--- src/rtl/sr_ff_driver.sv ---
// rtl/sr_ff_driver.sv - converts a stream of target states into SR excitations and checks q feedback
module sr_ff_driver #(
    parameter int CNT_W       = 8,
    parameter bit FORCE_DRIVE = 1'b0
) (
    input  logic             clk,
    input  logic             rst,
    input  logic             tgt_valid,
    input  logic             tgt_bit,
    output logic             tgt_ready,
    output logic [1:0]       sr,
    input  logic             q_fb,
    output logic             busy,
    output logic             err,
    input  logic             err_clr,
    output logic [CNT_W-1:0] cmd_count,
    output logic [CNT_W-1:0] mis_count
);

    typedef enum logic [1:0] {
        IDLE  = 2'd0,
        DRIVE = 2'd1,
        CHECK = 2'd2
    } state_t;

    localparam logic [CNT_W-1:0] CNT_MAX = '1;

    state_t           state_q, state_d;
    logic [1:0]       sr_q, sr_d;
    logic             exp_q, exp_d;
    logic             resync_q, resync_d;
    logic             err_q, err_d;
    logic [CNT_W-1:0] cmd_q, cmd_d;
    logic [CNT_W-1:0] mis_q, mis_d;
    logic             mismatch;

    always_comb begin
        state_d  = state_q;
        sr_d     = sr_q;
        exp_d    = exp_q;
        resync_d = resync_q;
        cmd_d    = cmd_q;
        mis_d    = mis_q;
        mismatch = 1'b0;

        case (state_q)
            IDLE: begin
                sr_d = 2'b00;
                if (tgt_valid) begin
                    // A hold is only trusted while the flip-flop is known to match exp_q
                    if ((tgt_bit == exp_q) && !FORCE_DRIVE && !resync_q)
                        sr_d = 2'b00;
                    else
                        sr_d = {tgt_bit, ~tgt_bit};
                    exp_d    = tgt_bit;
                    resync_d = 1'b0;
                    if ((sr_d != 2'b00) && (cmd_q != CNT_MAX))
                        cmd_d = cmd_q + 1'b1;
                    state_d = DRIVE;
                end
            end
            DRIVE: begin
                sr_d    = 2'b00;
                state_d = CHECK;
            end
            CHECK: begin
                // Case inequality so an X/Z feedback in simulation is flagged too
                mismatch = (q_fb !== exp_q);
                state_d  = IDLE;
            end
            default: begin
                sr_d    = 2'b00;
                state_d = IDLE;
            end
        endcase

        err_d = err_clr ? 1'b0 : err_q;
        if (mismatch) begin
            err_d    = 1'b1;
            resync_d = 1'b1;
            if (mis_q != CNT_MAX)
                mis_d = mis_q + 1'b1;
        end
    end

    always_ff @(posedge clk or posedge rst) begin
        if (rst) begin
            state_q  <= IDLE;
            sr_q     <= 2'b00;
            exp_q    <= 1'b0;
            resync_q <= 1'b0;
            err_q    <= 1'b0;
            cmd_q    <= '0;
            mis_q    <= '0;
        end else begin
            state_q  <= state_d;
            sr_q     <= sr_d;
            exp_q    <= exp_d;
            resync_q <= resync_d;
            err_q    <= err_d;
            cmd_q    <= cmd_d;
            mis_q    <= mis_d;
        end
    end

    assign tgt_ready = (state_q == IDLE);
    assign busy      = (state_q != IDLE);
    assign sr        = sr_q;
    assign err       = err_q;
    assign cmd_count = cmd_q;
    assign mis_count = mis_q;

endmodule
--- config.mk ---
export PLATFORM = asap7
export DESIGN_NAME = sr_ff_driver
export DESIGN_NICKNAME = d
export VERILOG_FILES = /design/src/rtl/sr_ff_driver.sv
export SDC_FILE = /design/constraint.sdc
export NUM_CORES = 1
export LEC_CHECK = 0
export BUFFER_PORTS_ARGS = -buffer_cell BUFx2_ASAP7_75t_R
export CAP_MARGIN = 20
export CORE_AREA = 1 1 6.8 7
export CORNER = WC
export CTS_CLUSTER_SIZE = 24
export DETAILED_ROUTE_END_ITERATION = 16
export DIE_AREA = 0 0 7.8 8
export PLACE_DENSITY = 0.75
export SLEW_MARGIN = 20
export SYNTH_ARGS = -nofsm -noshare
export SYNTH_HDL_FRONTEND = slang
export SYNTH_SLANG_ARGS = --single-unit
--- constraint.sdc ---
# times in ps, capacitances in fF
create_clock -name clk -period 420 [get_ports clk]
set_input_delay 126 -clock clk [delete_from_list [all_inputs] [get_ports clk]]
set_output_delay 126 -clock clk [all_outputs]
set_load 1 [all_outputs]
# Word-level counts from Yosys, hierarchy flattened
# Index checks and enable logic that the tools add are counted.
# classes
n_bitwise	1
magnitude_cmp	0
eq_ne	7
mul	0
n_div	0
muxes	13
n_reduce_logical	13
addsub	2
shift	0
# ops
operator	n
adder 8 x 1 -> 8 bit, second input constant	2
!= test 8 bit, second input constant	2
2-to-1 mux 2 bit	5
nonzero test 2 bit	5
case mux 2 bit (2 select lines)	2
2-to-1 mux 1 bit	6
AND reduction 2 bit	3
AND reduction 3 bit	1
== test 2 x 1 -> 1 bit, second input constant	1
== test 2 bit, second input constant	1
logical AND 1 bit	2
zero test 2 bit	1
!= test 2 bit, second input constant	1
== test 1 bit	1
zero test 1 bit	1
!== test 1 bit	1
NOT 1 bit	1
# totals
register_bits	23
mem_bits_ro	0
inputBits	6
latch_bits	0
ramBits	0
memories	0

# Logic depth before layout (Yosys ltp)
# Gate-level depths: netlist of run 1.
# logic_depth
word_depth	8
depth_mapped	6
depth_no_buf	4

# Worst setup path after synthesis of run 1
# No wires, ideal clock.
# synth_path
path_type	register to register
startpoint	register mis_q[0], in the netlist mis_count[0]
endpoint	register mis_q[5], in the netlist mis_count[5]
t_arrival_ps	351.8
synth_period_minus_slack_ps	389.3
stages_incl_launch_ff	6
setup_slack_ps	30.7
path_cell_list	DFFASRHQNx1 > OR4x1 > OR4x1 > BUFx6f > OR3x1 > XNOR2x1
# synth_between
elab_chain_len	2
word_cells_on_any_way	3
cone_classes	add/sub (1); eq/ne (1); reduce/logical (1)
# synth_rtl
item	line	source
from (decl)	34	logic [CNT_W-1:0] mis_q, mis_d;
from (signal assigned)	102	mis_q <= mis_d;
parallel branches: the longest is 2 deep, another holds adder 8 x 1 -> 8 bit	n/a	
# Several ways; the timed one is not identified.
# A chain may end at the register's enable or synchronous reset.

# Final worst setup path of run 1
# layout_path
startpoint	register state_q[0]
endpoint	output tgt_ready
# layout_between
elab_chain_len	1
# layout_rtl
item	line	source
from (decl)	28	state_t state_q, state_d;
from (signal assigned)	96	state_q <= state_d;
zero test 2 bit	106	assign tgt_ready = (state_q == IDLE);
to (decl)	10	output logic tgt_ready,
# No other way between the ends.

==> results.ini, run 1 <==
[timing]
fmax_ghz=2.49
worst_pin_slew_ps=155
slew_headroom_pct=51.5
skew_ps=7.46
setup_tns_ps=0
worst_slack_ps=18.2
finalHoldViolCount=0
post-route-min-period_ps=402
fin_crit_sh_pct=95.7
setup_viol=0
rsz0062_at_grt=no
drv_slew=0

[routing]
m3_length_um=154
ant_nets=0
drtIter0Drc=34
routed_wl_um=283
routed.top_layer=M5
vias=1121
wl_m2_um=90
drtPass1Iterations=2
wl_per_cell_um=1.32
drc=0
via_per_inst=5.24
m4RoutedLength_um=29

[final_layout]
fin_nets=179
multi_input_area_um2=6.65
area_delta_synth_final_pct=27.8
finalInstanceArea_um2=21.8
antenna_cells=0
seqCellArea_um2=8.72
fill_cells=178
drive_gt1_share_pct=34.3
final_cell_mix=BUFx2, INVx1, DFFASRHQNx1, TIEHIx1, OAI21x1
layout_commonest_cell=BUFx2

[die]
num_io_pins=27
dieArea_um2=62.4
start_util_pct=52.5
fp.dieH_um=8
core_um2=32.5
rows=21
die_x_um=7.80

[worst_hold_path]
holdPathEnd=err
whs_path_depth=2
hp-start=err_clr
hp-class=in2reg

[power]
irDropWorstVdd_v=0.00591
cellLeakagePower_nw=193
p_per_area_mw_per_mm2=8960

[worst_setup_path]
critPathKind=reg2out
r2r-start=mis_count[1]
worst-path-max-fanout=4
reg2reg_depth=4
r2r_slack_ps=30
worstPathArrival_ps=276
worstReg2RegEnd=mis_count[5]
startpoint_type=register
end_kind=output port
critPathRequiredTime_ps=294

[grt]
grt_max_degree=14
overflow=0
grt_pass1_wl_um=494
grt_pass1_vias=1151
track_usage_pct=6.04

[synth]
synth_xor_area_share_pct=7.61
synth-adder-area-share_pct=0
yosysUniqueCellTypes=23
synth_seq_area_share_pct=51.2
syn_inst=116
syn_area_per_cell_um2=0.147
synth_comb_area_leader=simple AND/OR/NAND/NOR gates
synth-simple-area-share_pct=19.7
ys_warn_count=1
synth_compound_area_share_pct=11.7
syn_area_um2=17.0
ys_ff_latch=23

[place]
io_buffers=26
gp_congestion=0.484
place_area_um2=21.3
hpwl_um=240
place_ws_ps=23.2

[cts]
cts-root-buf=BUFx2
clk_pin_slew_ps=58
clock-sinks=23
cts_tree=done
holdBufCountCts=0
h-tree-depth=1
cts-buffers-inserted=3
cts.path.max_buffers=2
clk_latency_ps=71

[run_status]
outcome=finished, final reports clean

[flow_run]
maxCapViolCount=0

worst max-delay path, cell delays in order, from the launching register on:
cell         delay, ps
DFFASRHQNx1        125
NAND2x1             33
INVx1               16
BUFx2               31
logic make-up after synthesis:
logic type	Yosys count
and+or+nand+nor	35
xor gates and xnor gates	8
DFF	23
other	1
buffers and inverters	31
AOI/OAI and AO/OA	18
flip-flops by register name (all words and copies together), names as in the netlist:
register,flops
err,1
mis_count,8
resync_q,1
sr,2
state_q,2
exp_q,1
cmd_count,8
worst max path at each step:
stage / slack (ps) / start / end / depth (start not counted)
2_1_floorplan: 31 / mis_count[0] / mis_count[5] / 5
3_3_place_gp: 27 / tgt_bit / cmd_count[2] / 5
3_5_place_dp: 23 / tgt_bit / cmd_count[7] / 5
4_1_cts: 7 / state_q[1] / tgt_ready / 4
5_1_grt: 7 / state_q[0] / tgt_ready / 3
6_report: 18 / state_q[0] / tgt_ready / 3
stage by stage:
stage                     cells  hold WS, ps  total power, mW  utilization, %
final                       214         55.0            0.195            67.1
after global routing        214         51.1            0.203            67.1
after CTS                   215         53.8            0.197            67.4
after detailed placement    209         83.7            0.168            65.6
after global placement      209         81.6            0.166            65.6
after floorplan             138         79.5            0.143               -
cell usage after synthesis:
master        n  area share (%)
OR3x1         8             4.1
OR4x1         8             4.8
NOR2x1        5             2.6
BUFx2         3             1.3
INVx1        25             6.4
BUFx3         2             1.0
OR2x2         3             1.5
OA21x2        5             3.0
BUFx6f        1            0.86
TIEHIx1       1            0.26
DFFASRHQNx1  23              51
AO21x1        1            0.51
AO32x1        1            0.68
XNOR2x2       5             4.7
AOI21x1       2             1.4
NOR3x1        1            0.94
OR5x1         1            0.68
AND2x2        4             2.1
XOR2x2        2             1.9
NAND3x1       1            0.94
OAI21x1       9             6.2
NAND2x1       4             2.1
XNOR2x1       1             1.0
metal layers:
layer  up-vias  global-route usage (%)
M4          15                    2.30
M1         453                       -
M5           0                    1.99
M2         604                    11.6
M3          49                    13.5
M7           -                       0
M6           0                       0
timing repair:
| action | 4_1_cts | 5_1_grt |
|---|---|---|
| pin swaps | 0 | 0 |
| resized for setup | 1 | 0 |
| setup buffers | 2 | 0 |
| gates cloned | 0 | 0 |
| setup endpoints to repair | 2 | 1 |
power by group:
part / internal (mW) / switching, mW / total [mW] / leakage, nW
sequential: 0.0698 / 0.0167 / 0.0866 / 58.2
clock: 0.0136 / 0.0150 / 0.0286 / 7.07
combinational: 0.0441 / 0.0357 / 0.0800 / 128
total: 0.128 / 0.0675 / 0.195 / 193
layout make-up:
class	count	area share, %
Timing Repair Buffer	36	12.2
Multi-Input combinational cell	61	30.5
Sequential cell	23	40.0
Clock buffer	4	1.94
Tap cell	42	5.62
Inverter	25	5.02
Tie cell	23	4.62
Power figures use the tool's default switching activity.
==> inputs of run 2 (changes only) <==
CELL_PAD_IN_SITES_DETAIL_PLACEMENT = 0   (was not set)
CELL_PAD_IN_SITES_GLOBAL_PLACEMENT = 2   (was not set)
CORE_AREA = 1 1 8 8.2   (was 1 1 6.8 7)
DIE_AREA = 0 0 9 9.2   (was 0 0 7.8 8)
PLACE_DENSITY = 0.76   (was 0.75)
SETUP_SLACK_MARGIN = 40.0   (was not set)
==> run 2 against run 1 <==
Clock power shrank 21%. Sequential share of layout area down 3.9 points. Routed wire length increased by 9.5%. Count of clock-buffer cells in the layout unchanged. Combinational power up 40%. Highest routed layer unchanged.
==> results.ini, run 2 (synthesis gave the netlist of run 1 again) <==
[run_status]
outcome=finished, final reports clean

[die]
num_io_pins=27  ; unchanged
start_util_pct=34.9  ; -18 points
fp.dieH_um=9.20  ; +15%
core_um2=48.9  ; +51%
die_x_um=9  ; +15%
dieArea_um2=82.8  ; +33%
rows=26  ; +24%

[routing]
drc=0  ; unchanged
m3_length_um=155  ; +0.65%
ant_nets=0  ; unchanged
wl_m2_um=122  ; +36%
drtIter0Drc=15  ; -56%
vias=1272  ; +13%
drtPass1Iterations=2  ; unchanged
routed_wl_um=310  ; +9.5%
via_per_inst=5.09  ; -2.9%
routed.top_layer=M5
m4RoutedLength_um=20  ; -31%
wl_per_cell_um=1.24  ; -6.2%

[timing]
finalHoldViolCount=0  ; unchanged
setup_tns_ps=0  ; unchanged
rsz0062_at_grt=yes
setup_viol=0  ; unchanged
fmax_ghz=2.47  ; -0.73%
slew_headroom_pct=49.9  ; -1.6 points
fin_crit_sh_pct=96.4  ; +0.70 points
drv_slew=0  ; unchanged
post-route-min-period_ps=405  ; +2.94 ps
worst_pin_slew_ps=160  ; +5.00 ps
skew_ps=6.82  ; -0.642 ps

[worst_setup_path]
worst-path-max-fanout=2  ; -2
critPathKind=reg2out
end_kind=output port
r2r-start=state_q[1]
worstPathArrival_ps=279  ; +3 ps
r2r_slack_ps=20  ; -10 ps
critPathRequiredTime_ps=294  ; about the same
worstReg2RegEnd=mis_count[2]
startpoint_type=register
reg2reg_depth=6  ; +2

[cts]
cts_tree=done
holdBufCountCts=0  ; unchanged
cts-buffers-inserted=3  ; unchanged
cts-root-buf=BUFx2
clk_latency_ps=72  ; about the same
clk_pin_slew_ps=60  ; +2 ps
cts.path.max_buffers=2  ; unchanged
h-tree-depth=1  ; unchanged
clock-sinks=23  ; unchanged

[final_layout]
stdcell_count=250  ; +17%
fin_nets=205  ; +15%
antenna_cells=0  ; unchanged
layout_commonest_cell=BUFx2
fin_util_pct=49.4  ; -18 points
area_delta_synth_final_pct=41.7
drive_gt1_share_pct=45.5  ; +11 points
final_cell_mix=BUFx2, DFFASRHQNx1, TIEHIx1

[worst_hold_path]
hp-class=in2reg
hp-start=err_clr
whs_path_depth=2  ; unchanged
holdPathEnd=err

[grt]
overflow=0  ; unchanged
grt_pass1_wl_um=509  ; +3.0%
grt_max_degree=13  ; -1
grt_pass1_vias=1198  ; +4.1%
track_usage_pct=4.82  ; -1.2 points

[flow_run]
maxCapViolCount=0  ; unchanged

[power]
cellLeakagePower_nw=231  ; +20%
irDropWorstVdd_v=0.00186  ; -68%
p_per_area_mw_per_mm2=8930  ; -0.29%

[place]
io_buffers=26  ; unchanged
dp_cells=218  ; +4.3%
hpwl_um=235  ; -2.1%
gp_congestion=0.504  ; +4.3%

==> run 2: where the power goes <==
| part | leakage [nW] | internal (mW) | switching, mW | total (mW) |
|---|---|---|---|---|
| Sequential | 58.2 | 0.0698 | 0.0115 | 0.0814 |
| Clock | 3.77 | 0.00758 | 0.0152 | 0.0227 |
| Combinational | 169 | 0.0641 | 0.0473 | 0.112 |
==> run 2: timing repair <==
| item | in CTS | in global routing |
|---|---|---|
| setup buffers | 18 | 10 |
| pin swaps | 5 | 6 |
| endpoints found under the setup margin | 19 | 16 |
| gates resized for setup | 9 | 7 |
==> run 2: cell type report <==
| type | instances | area [um^2] |
|---|---|---|
| Fill cell | 293 | 24.8 |
| Sequential cell | 23 | 8.72 |
| Multi-Input combinational cell | 61 | 6.72 |
| Timing Repair Buffer | 62 | 4.75 |
| Tap cell | 52 | 1.52 |
| Inverter | 25 | 1.14 |
| Tie cell | 23 | 1.01 |
| Clock buffer | 4 | 0.292 |
==> run 2: through the flow <==
stage                     instance area (um^2)  power [mW]  setup WS [ps]  hold slack, ps
after global routing                      24.1       0.225           1.08            46.8
final                                     24.1       0.216           15.3            52.8
after CTS                                 23.3       0.205           12.9            51.4
after global placement                    21.5       0.168           20.9            83.7
after detailed placement                  21.5       0.168           17.6            84.6
after floorplan                           18.0       0.143           30.7            79.4
==> run 2: how the worst max path moves through the flow <==
stage,startpoint,end,slack [ps],depth (start not counted)
floorplan,mis_count[0],mis_count[5],31,5
global route,state_q[1],tgt_ready,1,4
detailed placement,q_fb,mis_count[2],18,5
CTS,state_q[1],tgt_ready,13,4
finish,state_q[1],tgt_ready,15,4
global placement,tgt_bit,cmd_count[2],21,5
==> run 2: per-layer routing <==
layer	GRT usage [%]	vias up
M1	-	503
M2	10.5	701
M4	1.84	19
M7	0	-
M5	1.68	0
M6	0	0
M3	9.58	49
==> run 2: critical path: stages, from the launching register on <==
cell and delay [ps]:
DFFASRHQNx1 106, BUFx3 40, NAND2x2 18, INVx1 15, BUFx3 28
==> inputs of run 3 (changes only) <==
CORE_AREA = 0.5 0.5 7.5 7.7   (was 1 1 8 8.2)
DIE_AREA = 0 0 8 8.2   (was 0 0 9 9.2)
==> run 3 against run 2 <==
Fmax grew 2.0%. Sequential share of layout area shrank 0.065 points. Largest power group unchanged. Sequential power shrank 1%. Worst setup slack gained 7.9 ps. Clock power grew 28%. Routed wire length shrank 4.8%. Largest cell class unchanged. Highest routed layer unchanged. Count of clock-buffer cells in the layout is the same. Cell count is the same. Critical path type unchanged. Worst hold slack lost 2.4 ps. Die area shrank 21%.
==> results.ini, run 3 (synthesis gave the netlist of run 1 again) <==
[final_layout]
layout_commonest_cell=BUFx2
area_delta_synth_final_pct=41.9
drive_gt1_share_pct=44.4  ; -1.0 points
multi_input_area_um2=6.66  ; -0.87%
fin_nets=205  ; unchanged
final_cell_mix=BUFx2, INVx1, DFFASRHQNx1, TIEHIx1, BUFx3
antenna_cells=0  ; unchanged
stdcell_count=250  ; unchanged
fill_cells=261  ; -11%
seqCellArea_um2=8.72  ; unchanged

[timing]
setup_tns_ps=0  ; unchanged
fmax_ghz=2.52  ; +2.0%
finalHoldViolCount=0  ; unchanged
rsz0062_at_grt=yes
slew_headroom_pct=64.5  ; +15 points
setup_viol=0  ; unchanged
drv_slew=0  ; unchanged
worst_pin_slew_ps=114  ; -46.6 ps
whs_ps=50.4  ; -2.43 ps
post-route-min-period_ps=397  ; -7.87 ps
fin_crit_sh_pct=94.5  ; -1.9 points
skew_ps=9.27  ; +2.45 ps
worst_slack_ps=23.2  ; +7.87 ps

[cts]
clk_latency_ps=73  ; +2 ps
cts.path.max_buffers=2  ; unchanged
holdBufCountCts=0  ; unchanged
clk_pin_slew_ps=63  ; +3 ps
cts-buffers-inserted=3  ; unchanged
h-tree-depth=1  ; unchanged
cts-root-buf=BUFx2
clock-sinks=23  ; unchanged
cts_tree=done

[worst_setup_path]
worst-path-max-fanout=5  ; +3
startpoint_type=register
slowest_delay_ps=106  ; about the same
cp_cell_sequence=BUFx2 > INVx1 > BUFx2
end_kind=output port
critPathKind=reg2out
critPathMostFrequentCell=BUFx2
critPathRequiredTime_ps=294  ; about the same
crit_family=flip-flops
worstPathArrival_ps=271  ; -8 ps
cp_slowest_cell=DFFASRHQNx1
path_buf_inv=3  ; unchanged

[run_status]
outcome=finished, final reports clean

[place]
gp_congestion=0.488  ; -3.2%
io_buffers=26  ; unchanged
place_ws_ps=22.0  ; +4.41 ps
dp_cells=219  ; +0.46%
hpwl_um=220  ; -6.4%

[die]
dieArea_um2=65.6  ; -21%
num_io_pins=27  ; unchanged
die_x_um=8  ; -11%
start_util_pct=35.1  ; +0.27 points
rows=26  ; unchanged
fp.dieH_um=8.20  ; -11%
core_um2=48.5  ; -0.78%

[routing]
routed_wl_um=295  ; -4.8%
drtPass1Iterations=2  ; unchanged
wl_per_cell_um=1.18  ; -4.8%
drc=0  ; unchanged
drtIter0Drc=4  ; -11
via_per_inst=5.00  ; -1.7%
ant_nets=0  ; unchanged
vias=1250  ; -1.7%

[grt]
track_usage_pct=5.86  ; +1.0 points
grt_pass1_wl_um=501  ; -1.6%
grt_max_degree=16  ; +3
use_m3_pct=12.0  ; +2.5 points
grt-busiest-layer=M2
grt_pass1_vias=1222  ; +2.0%
overflow=0  ; unchanged
grt_util_m4_pct=1.97  ; +0.14 points
gr-usage-m2_pct=12.0  ; +1.6 points

[power]
power_mw=0.221  ; +2.6%
cellLeakagePower_nw=233  ; +0.48%
irDropWorstVdd_v=0.00146  ; -22%
p_per_area_mw_per_mm2=9150  ; +2.4%

[flow_run]
maxCapViolCount=0  ; unchanged

[worst_hold_path]
hp-class=in2reg

run 3: changes by cell type in the layout (fill, tap and decap cells not counted):
cell | previous run | this run
BUFx10 | 0 | 1
BUFx3 | 11 | 10
INVx1 | 22 | 23
NAND2x2 | 1 | 0
INVx2 | 3 | 2
NAND2x1 | 3 | 4
run 3: cell type report:
| class | count | area share [%] |
|---|---|---|
| timing repair buffer | 62 | 19.6 |
| tie | 23 | 4.16 |
| multi-input combinational | 61 | 27.5 |
| sequential | 23 | 36.0 |
| tap | 52 | 6.27 |
| inverter | 25 | 4.64 |
| clock buffer | 4 | 1.75 |
run 3: worst paths after layout:
check / start / endpoint / slack, ps / cells past startpoint
max in group asynchronous: rst / sr[0] / 240 / 3
worst max-delay path: mis_count[0] / mis_count[0] / 23 / 3
worst max register to register: mis_count[0] / mis_count[5] / 26 / 5
min in group asynchronous: rst / cmd_count[4] / 64 / 2
worst min-delay path: err_clr / err / 50 / 2
worst min register to register: err / err / 81 / 1
run 3: worst register-to-register path: stages (launching register included):
cell and delay (ps):
DFFASRHQNx1 106, BUFx2 38, OR4x1 60, OR4x1 78, OR3x1 63, XNOR2x1 20
run 3: layer usage:
layer | vias to the layer above | part of all wire (%) | routed length (um)
M1 | 503 | - | -
M2 | 690 | 40 | 119
M3 | 42 | 48 | 142
M4 | 15 | 6.8 | 20
M5 | 0 | 4.1 | 12
M6 | 0 | 0 | 0
M7 | - | 0 | 0
run 3: metrics by stage:
step / util, % / instance area (um^2)
after floorplan: - / 18.0
final: 49.8 / 24.2
after detailed placement: 44.4 / 21.5
after CTS: 48.2 / 23.4
after global placement: 44.4 / 21.5
after global routing: 49.8 / 24.2
run 3: power by group:
group	internal [mW]	leakage [nW]	switching, mW	total [mW]
sequential	0.0698	58.2	0.0107	0.0806
clock	0.0136	7.07	0.0154	0.0290
combinational	0.0646	167	0.0470	0.112
run 3: repair_timing:
action	4_1_cts	5_1_grt
pin swaps	4	4
setup endpoints to repair	18	19
gates resized for setup	5	6
setup buffers	18	9
